===== src/rtl/zigzag_rle_encoder.sv =====
`default_nettype none
// =============================================================================
// Module   : zigzag_rle_encoder
// Purpose  : Latches one zigzag-ordered 8x8 coefficient block and emits
//            JPEG-style (run, size, amplitude) symbols: DC, AC, ZRL and EOB.
// Options  : RLE_DC_DPCM_EN - DC symbol codes the difference to the previous DC
// Revision : 1.0 - initial release
// =============================================================================
module zigzag_rle_encoder #(
    parameter int COEF_WIDTH = 8
) (
    input  logic                     clock,
    input  logic                     reset,
    input  logic                     start,
    input  logic [64*COEF_WIDTH-1:0] zigzag_pix_in,
    output logic                     sym_valid,
    input  logic                     sym_ready,
    output logic [3:0]               sym_run,
    output logic [3:0]               sym_size,
    output logic [8:0]               sym_amp,
    output logic                     sym_is_dc,
    output logic                     sym_last,
    output logic                     busy,
    output logic                     done
);

    localparam int         c_BLK_W    = 64 * COEF_WIDTH;
    localparam logic [2:0] c_ST_IDLE  = 3'd0;
    localparam logic [2:0] c_ST_DC    = 3'd1;
    localparam logic [2:0] c_ST_SCAN  = 3'd2;
    localparam logic [2:0] c_ST_ZRL   = 3'd3;
    localparam logic [2:0] c_ST_EOB   = 3'd4;
    localparam logic [2:0] c_ST_FLUSH = 3'd5;

    logic [2:0]         r_state, w_state_nxt;
    logic [c_BLK_W-1:0] r_blk;
    logic [5:0]         r_run, w_run_nxt;
    logic [5:0]         r_k, w_k_nxt;
    logic               r_valid, r_is_dc, r_last, r_done;
    logic [3:0]         r_sym_run, r_sym_size;
    logic [8:0]         r_sym_amp;

    logic                  w_adv, w_load, w_latch, w_done_nxt;
    logic                  w_coef_zero, w_k_last, w_run_ovf;
    logic [3:0]            w_sym_run, w_sym_size;
    logic [8:0]            w_sym_amp;
    logic                  w_sym_dc, w_sym_last;
    logic [COEF_WIDTH-1:0] w_coefs [64];
    logic [COEF_WIDTH-1:0] w_coef;
    logic signed [9:0]     w_dc_val, w_ac_val;
    logic [12:0]           w_dc_enc, w_ac_enc;

    // Returns {size[3:0], amp[8:0]}; negative amplitudes are (v-1) truncated to size bits.
    function automatic logic [12:0] f_encode(input logic signed [9:0] v);
        logic [9:0] mag;
        logic [3:0] sz;
        logic [9:0] mask;
        logic [9:0] amp;
        mag = v[9] ? 10'(-v) : 10'(v);
        sz  = 4'd0;
        for (int i = 0; i < 10; i++) begin
            if (mag[i]) sz = 4'(i + 1);
        end
        mask = (10'd1 << sz) - 10'd1;
        amp  = (v[9] ? 10'(v - 10'sd1) : 10'(v)) & mask;
        return {sz, amp[8:0]};
    endfunction

    for (genvar g = 0; g < 64; g++) begin : g_coef
        assign w_coefs[g] = r_blk[c_BLK_W-1-COEF_WIDTH*g -: COEF_WIDTH];
    end

    assign w_coef      = w_coefs[r_k];
    assign w_coef_zero = (w_coef == '0);
    assign w_k_last    = (r_k == 6'd63);
    assign w_run_ovf   = (r_run[5:4] != 2'b00);
    assign w_adv       = !r_valid || sym_ready;
    assign w_ac_val    = 10'(signed'(w_coef));
    assign w_ac_enc    = f_encode(w_ac_val);
    assign w_dc_enc    = f_encode(w_dc_val);

`ifdef RLE_DC_DPCM_EN
    logic [COEF_WIDTH-1:0] r_prev_dc;

    assign w_dc_val = 10'(signed'(w_coefs[0])) - 10'(signed'(r_prev_dc));

    always_ff @(posedge clock or posedge reset) begin
        if (reset)
            r_prev_dc <= '0;
        else if (r_valid && r_is_dc && sym_ready)
            r_prev_dc <= w_coefs[0];
    end
`else
    assign w_dc_val = 10'(signed'(w_coefs[0]));
`endif

    always_ff @(posedge clock or posedge reset) begin
        if (reset) r_state <= c_ST_IDLE;
        else       r_state <= w_state_nxt;
    end

    always_comb begin
        w_state_nxt = r_state;
        case (r_state)
            c_ST_IDLE:  if (start) w_state_nxt = c_ST_DC;
            c_ST_DC:    if (w_adv) w_state_nxt = c_ST_SCAN;
            c_ST_SCAN: begin
                if (w_coef_zero) begin
                    if (w_k_last) w_state_nxt = c_ST_EOB;
                end else if (w_run_ovf) begin
                    w_state_nxt = c_ST_ZRL;
                end else if (w_adv && w_k_last) begin
                    w_state_nxt = c_ST_FLUSH;
                end
            end
            // Leaving ZRL once the post-subtract run drops below 16.
            c_ST_ZRL:   if (w_adv && (r_run < 6'd32)) w_state_nxt = c_ST_SCAN;
            c_ST_EOB:   if (w_adv) w_state_nxt = c_ST_FLUSH;
            c_ST_FLUSH: if (r_valid && sym_ready) w_state_nxt = c_ST_IDLE;
            default:    w_state_nxt = c_ST_IDLE;
        endcase
    end

    always_comb begin
        w_latch    = 1'b0;
        w_load     = 1'b0;
        w_done_nxt = 1'b0;
        w_run_nxt  = r_run;
        w_k_nxt    = r_k;
        w_sym_run  = 4'd0;
        w_sym_size = 4'd0;
        w_sym_amp  = 9'd0;
        w_sym_dc   = 1'b0;
        w_sym_last = 1'b0;
        case (r_state)
            c_ST_IDLE: begin
                if (start) begin
                    w_latch   = 1'b1;
                    w_run_nxt = 6'd0;
                    w_k_nxt   = 6'd1;
                end
            end
            c_ST_DC: begin
                if (w_adv) begin
                    w_load     = 1'b1;
                    w_sym_dc   = 1'b1;
                    w_sym_size = w_dc_enc[12:9];
                    w_sym_amp  = w_dc_enc[8:0];
                end
            end
            c_ST_SCAN: begin
                if (w_coef_zero) begin
                    w_run_nxt = r_run + 6'd1;
                    if (!w_k_last) w_k_nxt = r_k + 6'd1;
                end else if (!w_run_ovf && w_adv) begin
                    w_load     = 1'b1;
                    w_sym_run  = r_run[3:0];
                    w_sym_size = w_ac_enc[12:9];
                    w_sym_amp  = w_ac_enc[8:0];
                    w_sym_last = w_k_last;
                    w_run_nxt  = 6'd0;
                    if (!w_k_last) w_k_nxt = r_k + 6'd1;
                end
            end
            c_ST_ZRL: begin
                if (w_adv) begin
                    w_load    = 1'b1;
                    w_sym_run = 4'd15;
                    w_run_nxt = r_run - 6'd16;
                end
            end
            c_ST_EOB: begin
                if (w_adv) begin
                    w_load     = 1'b1;
                    w_sym_last = 1'b1;
                end
            end
            c_ST_FLUSH: w_done_nxt = r_valid && sym_ready;
            default: ;
        endcase
    end

    always_ff @(posedge clock or posedge reset) begin
        if (reset) begin
            r_blk      <= '0;
            r_run      <= 6'd0;
            r_k        <= 6'd0;
            r_done     <= 1'b0;
            r_valid    <= 1'b0;
            r_sym_run  <= 4'd0;
            r_sym_size <= 4'd0;
            r_sym_amp  <= 9'd0;
            r_is_dc    <= 1'b0;
            r_last     <= 1'b0;
        end else begin
            if (w_latch) r_blk <= zigzag_pix_in;
            r_run  <= w_run_nxt;
            r_k    <= w_k_nxt;
            r_done <= w_done_nxt;
            if (w_load) begin
                r_valid    <= 1'b1;
                r_sym_run  <= w_sym_run;
                r_sym_size <= w_sym_size;
                r_sym_amp  <= w_sym_amp;
                r_is_dc    <= w_sym_dc;
                r_last     <= w_sym_last;
            end else if (sym_ready) begin
                r_valid <= 1'b0;
            end
        end
    end

    assign sym_valid = r_valid;
    assign sym_run   = r_sym_run;
    assign sym_size  = r_sym_size;
    assign sym_amp   = r_sym_amp;
    assign sym_is_dc = r_is_dc;
    assign sym_last  = r_last;
    assign busy      = (r_state != c_ST_IDLE);
    assign done      = r_done;

endmodule
`default_nettype wire


===== config.mk =====
export PLATFORM = asap7
export DESIGN_NAME = zigzag_rle_encoder
export DESIGN_NICKNAME = d
export VERILOG_FILES = /design/src/rtl/zigzag_rle_encoder.sv
export SDC_FILE = /design/constraint.sdc
export NUM_CORES = 1
export LEC_CHECK = 0
export ABC_AREA = 0
export BUFFER_PORTS_ARGS = -buffer_cell BUFx2_ASAP7_75t_R
export CAP_MARGIN = 20
export CORE_MARGIN = 1
export CORE_UTILIZATION = 59
export CORNER = TC
export CTS_BUF_LIST = BUFx4_ASAP7_75t_R BUFx8_ASAP7_75t_R
export DETAILED_ROUTE_END_ITERATION = 6
export PLACE_DENSITY_LB_ADDON = 0.1
export SLEW_MARGIN = 0
export SYNTH_ARGS = -nofsm -noshare
export SYNTH_HDL_FRONTEND = slang
export SYNTH_SLANG_ARGS = --single-unit
export TNS_END_PERCENT = 1

===== constraint.sdc =====
# times in ps, capacitances in fF
create_clock -name clock -period 1804 [get_ports clock]
set_clock_uncertainty 5 [all_clocks]
set_input_delay 180.4 -clock clock [delete_from_list [all_inputs] [get_ports clock]]
set_output_delay 180.4 -clock clock [all_outputs]
set_load 3 [all_outputs]

==> Yosys cells after proc, flatten, opt, wreduce, memory -nomap -nowiden <==
Index checks and enable logic that the tools add are counted.
{ "totals": {"regBits": 548, "elab_cells": 132} }
{ "classes": {"addsub": 9, "n_lt_le_gt_ge": 2, "n_eq_ne": 15, "n_shift": 2, "mux": 72, "n_bitwise": 3, "n_reduce_logical": 18} }
{ "ops": {"columns": ["operator", "n"], "rows": [
  ["4-bit two-way mux", 24],
  ["8-bit binary-select mux with 6-bit select", 1],
  ["6-bit two-way mux", 8],
  ["9-bit two-way mux", 5],
  ["3-bit two-way mux", 9],
  ["10-bit two-way mux", 2],
  ["8-bit negator with 10-bit output", 2],
  ["9-bit AND", 2],
  ["3-bit one-hot mux with 6 select lines", 1],
  ["6-bit one-hot mux with 3 select lines", 1],
  ["9-bit one-hot mux with 2 select lines", 1],
  ["1-bit by 4-bit left shift with 9-bit output, first input constant", 2],
  ["8-bit by 2-bit subtractor with 9-bit output, second input constant", 2],
  ["9-bit by 1-bit subtractor with 9-bit output, second input constant", 2],
  ["8-bit two-way mux", 2],
  ["4-bit one-hot mux with 2 select lines", 2],
  ["1-bit two-way mux", 13],
  ["6-bit by 1-bit adder with 6-bit output, second input constant", 2],
  ["2-bit != test, second input constant", 6],
  ["6-bit one-hot mux with 2 select lines", 1],
  ["8-bit logical NOT", 1],
  ["7-bit greater-or-equal comparator, second input constant", 1],
  ["6-bit NOT with 7-bit output", 1],
  ["7-bit AND reduction", 1],
  ["18 further kinds", 29]
]} }

==> Logic depth before layout (Yosys ltp) <==
{ "depth": {"depth_word": 22, "ltp_mapped": 18, "depth_no_buf": 12} }

==> Worst setup path before layout <==
No wires, ideal clock.
{ "synth_timing": {"path_kind": "register to register", "start": "register r_k[0]", "end": "register r_sym_amp[5], in the netlist sym_amp[5]", "setup_ps": 18.9, "t_arrival_ps": 524.9, "path_slack_ps": 1255.2, "path_stages_with_launch": 16, "synth_period_minus_slack_ps": 548.8, "path_cell_list": "DFFASRHQNx1 BUFx3 BUFx2 OA211x2 OR3x1 OA211x2 OA33x2 OR2x2 BUFx3 OR3x1 OA21x2 NAND2x2 AND3x1 BUFx6f AO221x1 OA21x2"} }
{ "synth_between": {"elab_chain_len": 22, "word_cells_on_any_way": 27, "cone_classes": "3 x add/sub; 1 x shift; 20 x mux; 2 x bitwise; 1 x reduce/logical"} }
{ "synth_lines": {"columns": ["item", "line", "rtl"], "rows": [
  ["from (decl)", "38", "logic [5:0] r_k, w_k_nxt;"],
  ["from (signal assigned)", "198", "r_k <= w_k_nxt;"],
  ["6-bit NOT with 7-bit output (implied by the code) *", "73", "assign w_coef = w_coefs[r_k];"],
  ["8-bit binary-select mux with 6-bit select *", "73", null],
  ["8-bit two-way mux (implied by the code) * (2 in a row)", "73", null],
  ["8-bit negator with 10-bit output", "59", "mag = v[9] ? 10'(-v) : 10'(v);"],
  ["10-bit two-way mux", "59", null],
  ["1-bit two-way mux", "62", "if (mag[i]) sz = 4'(i + 1);"],
  ["4-bit two-way mux (9 in a row)", "62", null],
  ["1-bit by 4-bit left shift with 9-bit output", "64", "mask = (10'd1 << sz) - 10'd1;"],
  ["9-bit by 1-bit subtractor with 9-bit output", "64", null],
  ["9-bit AND", "65", "amp = (v[9] ? 10'(v - 10'sd1) : 10'(v)) & mask;"],
  ["9-bit two-way mux", "155", "end else if (!w_run_ovf && w_adv) begin"],
  ["9-bit two-way mux", "152", "if (w_coef_zero) begin"],
  ["9-bit one-hot mux with 2 select lines", "135", "case (r_state)"],
  ["to (signal assigned)", "204", "r_sym_amp <= w_sym_amp;"],
  ["to (decl)", "41", "logic [8:0] r_sym_amp;"]
]} }
Every way passes the cells marked *; elsewhere a longest branch is shown, timed or not. The select of a mux whose other input is x is not followed.
A chain may end at the register's enable or synchronous reset.

==> Final worst setup path <==
{ "layout_timing": {"start": "register r_k[0]", "end": "register r_sym_amp[0], in the netlist sym_amp[0]"} }
Same word-level chain as after synthesis.

==> impl_results.md <==
* Outcome: finished with violations
* Failing checks: slew limit
* Worst hold path type: register to register
* Final hold violations at 0
* Vias/cell at a little under 8
* Actual slew at the worst max-slew pin at 477 ps
* Share of layout cells above drive strength 1 at 43.4%
* M3 WL at 5450 um
* Crit. End Element: register
* CTS tree: built
* RePlAce Congestion at approximately 0.61
* Placed Area at 484 sq um
* Hpwl dp at 7960 um
* Worst-Skew Late Latency at 92 ps
* Total grt overflow at 0
* Max Cap Viol at 0
* Final nets at 4417
* Top FF cell, synth: DFFASRHQNx1
* Core Box Area at just over 700 sq um
* Synth-to-Final Area Change at 17.3%
* Min cycle time layout at 916 ps
* Mapped cell area at 429 sq um
* Hold buffers post-CTS at 0
* Worst Path Max Fanout at 80
* Clock tree buffer depth at 3
* RSZ-0062 raised after global routing: no
* IO Port Bufs at 535
* Top post-synthesis cells by area: DFFASRHQNx1 (48%), OA21x2 (13%), NAND2x1 (11%), OA211x2 (4.1%), AO21x1 (3.6%)
* Worst EP arrival at between 900 and 1000 ps
* Period utilization at roughly half
* DR iter-0 viols at 887
* Critical-path top delay cell: AND3x1
* DR vias at 32200
* Final setup fails at 0
* Core Rows at 99
* CTS sink cnt at approximately 550
* FMAX at 1090 MHz
* DR WL M4 at 1780 um
* Synth area leader: DFFASRHQNx1
* Critical path class: register to register
* Resize count post-CTS at 0
* Startpoint class of the critical path: register
* First drt pass iteration count at 6
* CTS H-Tree Depth at 3
* Wl on M2 at ~3600 um
* # IOs at around 540
* Max-slew headroom at -49.2%
* Die X-Extent at 29.0 um
* WP buf/inv at 3
* Post-synthesis register bit count at between 500 and 600
* Final Power at 2.02 mW
* Setup bufs post-CTS at 0
* Gr usage total at between 10% and 20%
* Die area at 838 sq um
* DIE HEIGHT at 29.0 um
* Starting density of the core at 59.6%
* Cell leakage power at about 360 nW
* Number of CTS-inserted buffers at 68
* First-pass GRT wire length at 16800 um
* Design Area, Final at roughly 500 sq um
* Ys Warns at 1
* Vias in the first global route at approximately 30000
* Crit path max-delay family: compound AO/OA/AOI/OAI gates
* TNS Setup at 0 ps
* Async S/R FF share, synth at 100%
* ANT cells at 0
* Root buffer cell: BUFx8
* Post-synth top area share at 48.3%
* Slew Viols, Final at 245
* Post-DR wirelength/cell at 2.72 um
* Avg Cell Area, Syn at 0.145 sq um
* Worst VDD drop at 1.73 mV
* Largest net degree at the start of global routing at between 150 and 200
* # DRC at 0
* Critical path cell sequence: BUFx6f, INVx4, BUFx3, OA211x2, OA33x2, AND4x1, OR4x1, AO22x2, OR4x1, OA21x2, NAND2x2, AND3x1, AO221x1, OA21x2
* Clk slew on worst S/H paths at roughly 15 ps
* Worst EP required at between 1500 and 2000 ps
* Antenna viol nets, final at 0
* Pwr Density at 4020 nW/um^2
* Yosys cell types at 45
* Sequential fraction of the synthesis area at 48.3%
* Cells after Synth at 2950
* Post-Route WL at 11400 um
* Crit-path max cell delay at roughly 100 ps
[state kept, by name, summed over array words and instances, names as in the netlist]
| signal | cells |
|---|---|
| sym_size | 4 |
| done | 1 |
| sym_amp | 7 |
| sym_last | 1 |
| r_blk | 512 |
| r_k | 6 |
| sym_valid | 1 |
| r_state | 3 |
| sym_is_dc | 1 |
| sym_run | 4 |
| r_run | 6 |
[layer usage]
metal	vias to the layer above	part of all wire, %	track usage, %
M3	2856	48	31.9
M6	2	0.0088	0
M5	6	4.8	4.64
M1	11300	-	-
M7	-	0.035	0
M4	486	16	4.73
M2	17600	32	37.8
[cells in the final DEF (no fill, tap or decap), drive strengths merged, types with 25 or more instances in the layout]
cell type  instances
TIEHI            546
BUF              664
OR3               60
INV              188
OA211            150
AO22              30
DFFASRHQN        546
OA21             551
AND2             139
AO21             178
NAND2            535
OR2              161
NOR2              25
[final cells by class]
class,instances,area (sq um)
tie cells,548,24.0
flip-flops and latches,546,207
repair buffers,562,43.8
clock inverters,9,0.627
well taps,248,7.23
multi-input cells,1996,196
fillers,3804,216
clock buffers,102,16.4
inverters,179,7.93
[synthesized netlist by cell type (17+ instances only)]
master       number
AOI21x1          21
OR2x2           161
NOR2x1           25
OR4x1            18
OR3x1            60
NAND2x1         534
OA211x2         150
AOI22x1          17
AND2x2          138
AND3x1           21
BUFx2           183
OA21x2          551
AO21x1          178
INVx1           178
AO22x1           28
BUFx3            34
DFFASRHQNx1     546
[where the power goes]
| group | total [mW] | internal (mW) | switching, mW |
|---|---|---|---|
| Clock | 0.304 | 0.174 | 0.130 |
| Sequential | 0.736 | 0.617 | 0.119 |
| Combinational | 0.980 | 0.513 | 0.466 |
[kinds of logic (layout without fill, tap and decap cells)]
group | Yosys count | count (layout) | share of synthesized area [%]
AND/OR/NAND/NOR | 976 | 976 | 20.2
buffers and inverters | 406 | 852 | 6.01
flip-flops | 546 | 546 | 48.3
other | 2 | 548 | 0.0204
AO/OA/AOI/OAI | 1014 | 1014 | 25.3
XOR/XNOR | 6 | 6 | 0.225
[path summary, 6_finish.rpt]
path	start	end	slack [ps]	cells past startpoint
max reg2reg	r_k[0]	sym_amp[0]	888	14
max in group asynchronous	reset	r_blk[49]	1349	4
min	sym_size[0]	sym_size[0]	54	1
max	r_k[0]	sym_amp[0]	888	14
min in group asynchronous	reset	r_blk[184]	106	2
min reg2reg	sym_size[0]	sym_size[0]	54	1
[per-stage QoR]
stage	worst slack, ps	hold WS (ps)	util (%)	cells
6_report	888	53.6	69.9	4190
5_1_grt	873	54.5	69.9	4190
4_1_cts	888	53.0	69.7	4186
3_5_place_dp	893	53.3	67.3	4075
3_3_place_gp	901	53.2	67.3	4075
2_1_floorplan	92.2	50.0	-	3496
Note: power is estimated with default switching activity, not from simulation.
